File: src/rtl/trigger_out_pkg.sv
// rtl/trigger_out_pkg.sv - shared state encoding and defaults for the trigger output generator
package trigger_out_pkg;

  localparam int DEFAULT_CNT_W = 16;

  typedef enum logic [2:0] {
    ST_IDLE    = 3'd0,
    ST_ARMED   = 3'd1,
    ST_DELAY   = 3'd2,
    ST_PULSE   = 3'd3,
    ST_HOLDOFF = 3'd4
  } state_e;

  function automatic logic state_is_busy(input logic [2:0] s);
    return (s == ST_DELAY) || (s == ST_PULSE) || (s == ST_HOLDOFF);
  endfunction

endpackage

File: src/rtl/trigger_out_gen_if.sv
// rtl/trigger_out_gen_if.sv - control and status bundle between host logic and trigger_out_gen
interface trigger_out_gen_if
  import trigger_out_pkg::*;
#(
  parameter int CNT_W = DEFAULT_CNT_W
);

  logic             I_trigger;
  logic             I_arm;
  logic             I_disarm;
  logic             I_oneshot;
  logic             I_polarity;
  logic [CNT_W-1:0] I_delay;
  logic [CNT_W-1:0] I_width;
  logic [CNT_W-1:0] I_holdoff;
  logic             I_count_clear;
  logic             O_trig_out;
  logic             O_armed;
  logic             O_busy;
  logic [CNT_W-1:0] O_pulse_count;

  modport master (
    output I_trigger, I_arm, I_disarm, I_oneshot, I_polarity,
    output I_delay, I_width, I_holdoff, I_count_clear,
    input  O_trig_out, O_armed, O_busy, O_pulse_count
  );

  modport slave (
    input  I_trigger, I_arm, I_disarm, I_oneshot, I_polarity,
    input  I_delay, I_width, I_holdoff, I_count_clear,
    output O_trig_out, O_armed, O_busy, O_pulse_count
  );

endinterface

File: src/rtl/trigger_edge_detect.sv
// rtl/trigger_edge_detect.sv - rising-edge detector for the selected trigger input
module trigger_edge_detect (
  input  logic clk,
  input  logic reset,
  input  logic in,
  output logic rise
);

  logic trig_r;

  always_ff @(posedge clk) begin
    if (reset) begin
      trig_r <= 1'b0;
    end else begin
      trig_r <= in;
    end
  end

  assign rise = in & ~trig_r;

endmodule

File: src/rtl/trigger_out_gen.sv
// rtl/trigger_out_gen.sv - armed delay/width/holdoff trigger pulse generator; TRIGGER_OUT_COUNTER_EN adds the pulse counter
module trigger_out_gen
  import trigger_out_pkg::*;
#(
  parameter int CNT_W = DEFAULT_CNT_W
) (
  input logic              clk,
  input logic              reset,
  trigger_out_gen_if.slave bus
);

  localparam logic [2:0] IDLE    = ST_IDLE;
  localparam logic [2:0] ARMED   = ST_ARMED;
  localparam logic [2:0] DELAY   = ST_DELAY;
  localparam logic [2:0] PULSE   = ST_PULSE;
  localparam logic [2:0] HOLDOFF = ST_HOLDOFF;

  localparam logic [CNT_W-1:0] ONE = {{(CNT_W-1){1'b0}}, 1'b1};

  logic [2:0]       state;
  logic [2:0]       state_nx;
  logic [2:0]       finish_state;
  logic [CNT_W-1:0] cnt;
  logic [CNT_W-1:0] cnt_nx;
  logic [CNT_W-1:0] width_q;
  logic [CNT_W-1:0] width_nx;
  logic [CNT_W-1:0] holdoff_q;
  logic [CNT_W-1:0] holdoff_nx;
  logic             rise;
  logic             trig_out_q;
  logic             pulse_entry;

  // Pulse counter holds remaining cycles minus one; a zero width still gives one cycle.
  function automatic logic [CNT_W-1:0] pulse_load(input logic [CNT_W-1:0] w);
    return (w == '0) ? '0 : (w - ONE);
  endfunction

  trigger_edge_detect u_edge (
    .clk  (clk),
    .reset(reset),
    .in   (bus.I_trigger),
    .rise (rise)
  );

  assign finish_state = bus.I_oneshot ? IDLE : ARMED;

  always_comb begin
    state_nx   = state;
    cnt_nx     = cnt;
    width_nx   = width_q;
    holdoff_nx = holdoff_q;
    if (bus.I_disarm) begin
      state_nx = IDLE;
      cnt_nx   = '0;
    end else begin
      case (state)
        IDLE: begin
          if (bus.I_arm) begin
            state_nx = ARMED;
          end
        end
        ARMED: begin
          if (rise) begin
            width_nx   = bus.I_width;
            holdoff_nx = bus.I_holdoff;
            if (bus.I_delay != '0) begin
              state_nx = DELAY;
              cnt_nx   = bus.I_delay - ONE;
            end else begin
              state_nx = PULSE;
              cnt_nx   = pulse_load(bus.I_width);
            end
          end
        end
        DELAY: begin
          if (cnt == '0) begin
            state_nx = PULSE;
            cnt_nx   = pulse_load(width_q);
          end else begin
            cnt_nx = cnt - ONE;
          end
        end
        PULSE: begin
          if (cnt == '0) begin
            if (holdoff_q != '0) begin
              state_nx = HOLDOFF;
              cnt_nx   = holdoff_q - ONE;
            end else begin
              state_nx = finish_state;
            end
          end else begin
            cnt_nx = cnt - ONE;
          end
        end
        HOLDOFF: begin
          if (cnt == '0) begin
            state_nx = finish_state;
          end else begin
            cnt_nx = cnt - ONE;
          end
        end
        default: begin
          state_nx = IDLE;
          cnt_nx   = '0;
        end
      endcase
    end
  end

  assign pulse_entry = (state_nx == PULSE) && (state != PULSE);

  // Output level is registered with polarity applied so the pin never sees a combinational glitch.
  always_ff @(posedge clk) begin
    if (reset) begin
      state      <= IDLE;
      cnt        <= '0;
      width_q    <= '0;
      holdoff_q  <= '0;
      trig_out_q <= bus.I_polarity;
    end else begin
      state      <= state_nx;
      cnt        <= cnt_nx;
      width_q    <= width_nx;
      holdoff_q  <= holdoff_nx;
      trig_out_q <= ((state == PULSE) && !bus.I_disarm) ^ bus.I_polarity;
    end
  end

  assign bus.O_trig_out = trig_out_q;
  assign bus.O_armed    = (state == ARMED);
  assign bus.O_busy     = state_is_busy(state);

`ifdef TRIGGER_OUT_COUNTER_EN
  logic [CNT_W-1:0] pulse_count;

  always_ff @(posedge clk) begin
    if (reset) begin
      pulse_count <= '0;
    end else if (bus.I_count_clear) begin
      pulse_count <= '0;
    end else if (pulse_entry && (pulse_count != '1)) begin
      pulse_count <= pulse_count + ONE;
    end
  end

  assign bus.O_pulse_count = pulse_count;
`else
  logic unused_count_inputs;
  assign unused_count_inputs = bus.I_count_clear ^ pulse_entry;
  assign bus.O_pulse_count   = '0;
`endif

endmodule

File: src/flat_wrapper.sv
// flat-port wrapper written by rule: the top's interface ports become plain ports
module trigger_out_gen_flat import trigger_out_pkg::*;
#(
  parameter int CNT_W = DEFAULT_CNT_W
)
  (clk, reset, bus_I_trigger, bus_I_arm, bus_I_disarm, bus_I_oneshot, bus_I_polarity, bus_I_delay, bus_I_width, bus_I_holdoff, bus_I_count_clear, bus_O_trig_out, bus_O_armed, bus_O_busy, bus_O_pulse_count);
  trigger_out_gen_if #(.CNT_W(CNT_W)) bus_i ();
  input logic clk;
  input logic reset;
  input wire logic [$bits(bus_i.I_trigger)-1:0] bus_I_trigger;
  input wire logic [$bits(bus_i.I_arm)-1:0] bus_I_arm;
  input wire logic [$bits(bus_i.I_disarm)-1:0] bus_I_disarm;
  input wire logic [$bits(bus_i.I_oneshot)-1:0] bus_I_oneshot;
  input wire logic [$bits(bus_i.I_polarity)-1:0] bus_I_polarity;
  input wire logic [$bits(bus_i.I_delay)-1:0] bus_I_delay;
  input wire logic [$bits(bus_i.I_width)-1:0] bus_I_width;
  input wire logic [$bits(bus_i.I_holdoff)-1:0] bus_I_holdoff;
  input wire logic [$bits(bus_i.I_count_clear)-1:0] bus_I_count_clear;
  output wire logic [$bits(bus_i.O_trig_out)-1:0] bus_O_trig_out;
  output wire logic [$bits(bus_i.O_armed)-1:0] bus_O_armed;
  output wire logic [$bits(bus_i.O_busy)-1:0] bus_O_busy;
  output wire logic [$bits(bus_i.O_pulse_count)-1:0] bus_O_pulse_count;
  assign bus_i.I_trigger = bus_I_trigger;
  assign bus_i.I_arm = bus_I_arm;
  assign bus_i.I_disarm = bus_I_disarm;
  assign bus_i.I_oneshot = bus_I_oneshot;
  assign bus_i.I_polarity = bus_I_polarity;
  assign bus_i.I_delay = bus_I_delay;
  assign bus_i.I_width = bus_I_width;
  assign bus_i.I_holdoff = bus_I_holdoff;
  assign bus_i.I_count_clear = bus_I_count_clear;
  assign bus_O_trig_out = bus_i.O_trig_out;
  assign bus_O_armed = bus_i.O_armed;
  assign bus_O_busy = bus_i.O_busy;
  assign bus_O_pulse_count = bus_i.O_pulse_count;
  trigger_out_gen #(.CNT_W(CNT_W)) u_core (.clk(clk), .reset(reset), .bus(bus_i));
endmodule
File: config.mk
export PLATFORM = ihp-sg13g2
export DESIGN_NAME = trigger_out_gen_flat
export DESIGN_NICKNAME = d
export VERILOG_FILES = /design/src/rtl/trigger_out_pkg.sv /design/src/rtl/trigger_out_gen_if.sv /design/src/rtl/trigger_edge_detect.sv /design/src/rtl/trigger_out_gen.sv /design/src/flat_wrapper.sv
export SDC_FILE = /design/constraint.sdc
export NUM_CORES = 1
export LEC_CHECK = 0
export ABC_CLOCK_PERIOD_IN_PS = 1600
export BUFFER_PORTS_ARGS = -buffer_cell sg13g2_buf_2
export CORE_MARGIN = 24
export CORE_UTILIZATION = 40
export CTS_CLUSTER_SIZE = 5
export DETAILED_ROUTE_END_ITERATION = 8
export PLACE_DENSITY = 0.66
export SLEW_MARGIN = 20
export SYNTH_ARGS = -nofsm -noshare
export SYNTH_HDL_FRONTEND = slang
export SYNTH_SLANG_ARGS = --single-unit
File: constraint.sdc
create_clock -name clk -period 1.6 [get_ports clk]
set_clock_uncertainty 0.1 [all_clocks]
set_input_delay 0.08 -clock clk [delete_from_list [all_inputs] [get_ports clk]]
set_output_delay 0.08 -clock clk [all_outputs]
set_load 0.01 [all_outputs]
==> results of run 1 <==
## through the flow
step,hold slack (ps),instance area (sq um),cells,setup TNS [ps]
floorplan,63.6,8150,640,0
global route,39.6,9720,780,-53.1
global placement,131,8860,726,0
detailed placement,134,8860,726,-12.9
CTS,3.37,9550,772,0
finish,30.6,9720,780,0
## power breakdown
part	total [mW]	switching (mW)	internal, mW
clock	0.520	0.305	0.214
combinational	0.519	0.284	0.236
sequential	1.82	0.0112	1.81
## path summary, 6_finish.rpt
kind	startpoint	endpoint	slack, ps	cells past startpoint
hold / removal	bus_I_oneshot	u_core.state[0]	30	4
setup / recovery	u_core.cnt[3]	u_core.cnt[12]	20	8
hold reg to reg	u_core.width_q[15]	u_core.width_q[15]	220	2
setup reg to reg	u_core.cnt[3]	u_core.cnt[12]	20	8
## timing repair
item / CTS / global route
hold endpoints to repair: 35 / 0
setup buffers: 1 / 8
setup endpoints to repair: 1 / 16
gates resized for setup: 0 / 18
hold buffers: 33 / 0
pin swaps: 1 / 18
## logic make-up (layout without fill, tap and decap cells)
logic type | Yosys count | in the layout
mux | 2 | 2
other cells | 2 | 69
simple gates | 251 | 251
buf+inv | 70 | 210
xor+xnor | 41 | 41
compound gates | 154 | 154
flops | 53 | 53
## per-layer routing
layer   wire length (um)  track usage
Metal4               843      0.00104
Metal5                26            0
Metal3              8630        0.123
Metal2             10000        0.186
## tightest hold or removal path, stage by stage
cell     delay [ps]
buf_2            70
nor2_1           40
a22oi_1          90
a21oi_1          70
## area by class of cell
cell class	count	area share
Clock buffer	9	0.0134
Clock inverter	3	0.00168
Inverter	12	0.00672
Multi-Input combinational cell	448	0.466
Sequential cell	53	0.267
Tie cell	69	0.0515
Timing Repair Buffer	186	0.193
## synth_stat cells (12+ instances only)
cell type   n  area share
nand2_1    92       0.087
a221oi_1   15       0.028
xnor2_1    27       0.051
nor3_1     21       0.025
xor2_1     14       0.027
o21ai_1    63       0.075
nand3_1    21       0.025
dfrbpq_1   53        0.34
inv_1      12      0.0085
buf_1      44       0.042
a21oi_1    62       0.074
nor2_1     24       0.023
## registers in the layout, indices dropped and copies added, names as in the netlist
name,count
u_core.width_q,16
u_core.holdoff_q,16
u_core.state,3
u_core.cnt,16
u_core.u_edge.trig_r,1
u_core.bus.O_trig_out,1
==> impl_results.md, run 1 <==
* Status: finished, final reports clean
* CP delay by family, top: simple AND/OR/NAND/NOR gates
* Final setup violation count at 0
* Kind of critical path: reg -> reg
* Predominant post-synthesis flop cell: dfrbpq_1
* Pwr dens at 295 mW/mm^2
* Multiplexer share of the synthesized area at 0.00475
* RSZ-0062 raised after global routing: true
* Max Buffers Root-to-Sink at 2
* Synth unique cells at 34
* CP max stage delay at 230 ps
* Area delta synth->final at 27.1%
* Max-slew violation count at 0
* Initial Utilization at 0.419
* Slew HR at 0.852
* Pleak at 574 nW
* IO buf count at 57
* Via Count at 4674
* Via/cell ratio at 5.99
* Worst skew pair latency at 240 ps
* Post-synthesis compound-gate area fraction at 0.198
* Max Clock Freq at 634 MHz
* Largest vdd supply drop at 0.0134 V
* Final WS setup at 22.8 ps
* H-tree depth at 3
* Nets at 835
* Max Cap Viol at 0
* Post-Synthesis Cells at 573
* Number of fill cells in the layout at 1078
* Commonest non-fill, non-tap cell in the layout: nand2_1
* Reg area at 0.00260 sq mm
* CTS Buf Count at 9
* Initial antenna violation count at 0
* Largest family of logic cells by synthesized area: simple AND/OR/NAND/NOR gates
* Critical-path top delay cell: or4_1
* Util after Layout at 0.533
* CP startpoint kind: flip-flop
* HP Class: in -> reg
* Total wire length at 19.5 mm
* All-Layer GR Usage at 0.0757
* DIE AREA at 0.0347 sq mm
* Max-fanout violation count at 0
* Number of routed nets with antenna violations at 0
* Root buffer cell: buf_4
* Die X at 186 um
* CP endpoint kind: flip-flop
* CTS tree: done
* Simple-gate area share of the yosys netlist at 0.302
* Placer Congestion at 0.526
* Crit path max fanout at 7
* Die Ht at 186 um
* Tap cells at 0
* Buffers & Inverters on Critical Path at 2
* Placement Setup Slack at -12.9 ps
* Measured slew at the worst slew-check pin at 370 ps
* Share of cells above drive strength 1 at 0.137
* Cell mode on critical path: or4_1
* First-pass GRT wire length at 29.9 mm
* Crit-path cells: or4_1 > buf_4 > or4_1 > o21ai_1 > buf_1 > a221oi_1 > nor4_2 > a21oi_1
* Post-route clock period utilization at 0.986
* Arr. time, crit path at 1600 ps
* Multi-input combinational cell area at 0.00453 sq mm
* Mapped cell area at 0.00764 sq mm
* Post-synthesis sequential area ratio at 0.340
* IO Pins at 75
* Initial drt markers at 324
* Design Power at 2.86 mW
* Syn Area/Cell at 13.3 sq um
* Most frequent cells in the layout: nand2_1, buf_1, buf_2
* Vias in the first global route at 4690
* Fin crit period at 1580 ps
* Gr ovfl total at 0
* Final hold vios at 0
* Yosys warns at 1
* Antenna Cells at 0
* Routed WL per cell at 25.0 um
* Floorplan core area at 0.0182 sq mm
* Pin count of the biggest net entering global routing at 9
* Clock sink count at 53
* # rows at 35
* Post-synthesis xor/xnor area fraction at 0.0779
* Residual DRC at 0
* CP Data Required Time at 1620 ps
* Worst-path clk slew at 60 ps
* Number of iterations in the first detailed-routing pass at 4
* Synth Register Bits at 53
* DP HPWL at 16.1 mm
(Power assumes the default switching activity.)
==> run 2: changes to the inputs <==
--- a/config.mk
+++ b/config.mk
@@ -7,11 +7,13 @@
 export LEC_CHECK = 0
 export ABC_CLOCK_PERIOD_IN_PS = 1600
 export BUFFER_PORTS_ARGS = -buffer_cell sg13g2_buf_2
+export CELL_PAD_IN_SITES_DETAIL_PLACEMENT = 0
+export CELL_PAD_IN_SITES_GLOBAL_PLACEMENT = 1
 export CORE_MARGIN = 24
 export CORE_UTILIZATION = 40
 export CTS_CLUSTER_SIZE = 5
 export DETAILED_ROUTE_END_ITERATION = 8
-export PLACE_DENSITY = 0.66
+export PLACE_DENSITY = 0.82
 export SLEW_MARGIN = 20
 export SYNTH_ARGS = -nofsm -noshare
 export SYNTH_HDL_FRONTEND = slang
==> impl_results.md, run 2 (synthesis results as in run 1) <==
* Status: finished, final reports clean (unchanged)
* Fin Hold WS at 21.6 ps (was 30.6 ps)
* Vias in the first global route at 4691 (was 4690)
* DIE AREA at 0.0347 sq mm (unchanged)
* Measured slew at the worst slew-check pin at 302 ps (was 370 ps)
* Clk pwr share at 0.184 (was 0.181)
* Multi-input combinational cell area at 0.00452 sq mm (was 0.00453 sq mm)
* Antenna Cells at 0 (unchanged)
* Util after Layout at 0.533 (about the same)
* # rows at 35 (unchanged)
* Initial drt markers at 282 (was 324)
* Largest vdd supply drop at 0.0141 V (was 0.0134 V)
* Kind of critical path: reg -> reg (unchanged)
* Share of cells above drive strength 1 at 0.134 (was 0.137)
* Max-fanout violation count at 0 (unchanged)
* Sw Pwr at 0.621 mW (was 0.600 mW)
* Placer Congestion at 0.505 (was 0.526)
* Flop-to-flop setup slack at 40 ps (was 20 ps)
* Number of iterations in the first detailed-routing pass at 4 (unchanged)
* Number of fill cells in the layout at 1105 (was 1078)
* Via Count at 4663 (was 4674)
* Commonest non-fill, non-tap cell in the layout: nand2_1 (unchanged)
* CP Data Required Time at 1620 ps (about the same)
* Initial antenna violation count at 0 (unchanged)
* CP startpoint kind: flip-flop (unchanged)
* Residual DRC at 0 (unchanged)
* Final setup violation count at 0 (unchanged)
* Design Area, Final at 0.00971 sq mm (was 0.00972 sq mm)
* RSZ-0062 raised after global routing: true (unchanged)
* Worst-path clk slew at 60 ps (about the same)
* Area delta synth->final at 27.0% (was 27.1%)
* Number of routed nets with antenna violations at 0 (unchanged)
* Slew HR at 0.879 (was 0.852)
* HP Class: in -> reg (unchanged)
* Pleak at 570 nW (was 574 nW)
* Die Ht at 186 um (unchanged)
* CTS Buf Count at 9 (unchanged)
* Clock sink count at 53 (unchanged)
* Via/cell ratio at 5.96 (was 5.99)
* Max Cap Viol at 0 (unchanged)
* Reg area at 0.00260 sq mm (about the same)
* IO Pins at 75 (unchanged)
* Routed WL per cell at 25.4 um (was 25.0 um)
* Worst skew pair latency at 240 ps (about the same)
* Switching share of total power at 0.215 (was 0.210)
* Arr. time, crit path at 1580 ps (was 1600 ps)
* Dpl cells at 725 (was 726)
* Pwr dens at 298 mW/mm^2 (was 295 mW/mm^2)
* Post-route clock period utilization at 0.978 (was 0.986)
* Combinational power share at 0.185 (was 0.181)
* Pin count of the biggest net entering global routing at 9 (unchanged)
* Final hold vios at 0 (unchanged)
* Sequential power share at 0.631 (was 0.637)
* Max Buffers Root-to-Sink at 2 (unchanged)
* Fin crit period at 1560 ps (was 1580 ps)
* Initial Utilization at 0.419 (unchanged)
* Total wire length at 19.9 mm (was 19.5 mm)
* First-pass GRT wire length at 30.3 mm (was 29.9 mm)
* Most frequent cells in the layout: nand2_1, buf_1, buf_2 (unchanged)
* All-Layer GR Usage at 0.0770 (was 0.0757)
* Largest registers: u_core.cnt: 16 flops, u_core.holdoff_q: 16 flops, u_core.width_q: 16 flops (unchanged)
* H-tree depth at 3 (unchanged)
* Final setup TNS at 0 ps (unchanged)
* Die X at 186 um (unchanged)
* Cell-internal power at 2.27 mW (was 2.26 mW)
* DP HPWL at 16.5 mm (was 16.1 mm)
* Root buffer cell: buf_4 (unchanged)
* Nets at 838 (was 835)
* Crit path max fanout at 4 (was 7)
* Gr ovfl total at 0 (unchanged)
* IO buf count at 57 (unchanged)
* Max Clock Freq at 639 MHz (was 634 MHz)
* Tap cells at 0 (unchanged)
* Max-slew violation count at 0 (unchanged)
* CP endpoint kind: flip-flop (unchanged)
* Post-route non-filler standard cell count at 783 (was 780)
* CTS tree: done (unchanged)
* Floorplan core area at 0.0182 sq mm (unchanged)
* Cell Area, Placed at 0.00879 sq mm (was 0.00886 sq mm)
==> run 2: layout make-up <==
type	instances	share of cell area
clock buffer	9	0.0135
clock inverter	3	0.00168
inverter	12	0.00673
multi-input combinational	448	0.466
sequential	53	0.268
tie	69	0.0516
timing repair buffer	189	0.193
==> run 2: power by group through the flow <==
stage | Sequential, mW | Combinational [mW] | Clock, mW
floorplan | 1.85 | 0.294 | 0
global route | 1.82 | 0.587 | 0.584
CTS | 1.82 | 0.496 | 0.553
finish | 1.82 | 0.535 | 0.533
detailed placement | 1.85 | 0.447 | 0
global placement | 1.85 | 0.438 | 0
==> run 2: worst max-delay path, stage by stage (launching register included) <==
cell and delay, ps:
dfrbpq_1 190, or4_1 240, buf_2 110, or4_1 230, buf_8 100, or3_1 160
and3_1 100, a221oi_1 120, a21oi_1 100
==> run 2: metal layers <==
metal	vias up	track usage	wire length [um]
Metal4	4	0	853
Metal2	2099	0.187	10100
Metal5	-	0	30
Metal3	160	0.127	8890
Metal1	2400	-	-
==> run 2: path summary, 6_finish.rpt <==
path	start	endpoint	cells after the start
max	u_core.cnt[4]	u_core.cnt[15]	8
min	reset	u_core.state[2]	3
max reg2reg	u_core.cnt[4]	u_core.cnt[15]	8
min reg2reg	u_core.holdoff_q[9]	u_core.holdoff_q[9]	2
==> run 2: timing repair <==
action	CTS	global route
hold buffers	32	0
endpoints found under the hold margin	34	0
setup endpoints to repair	0	16
gates resized for setup	0	29
setup buffers	0	14
==> run 2: per-stage QoR <==
stage	setup slack, ps	total power [mW]
2_1_floorplan	16.6	2.14
3_3_place_gp	49.7	2.29
3_5_place_dp	20.0	2.30
4_1_cts	6.48	2.87
5_1_grt	-40.6	2.99
6_report	35.8	2.89
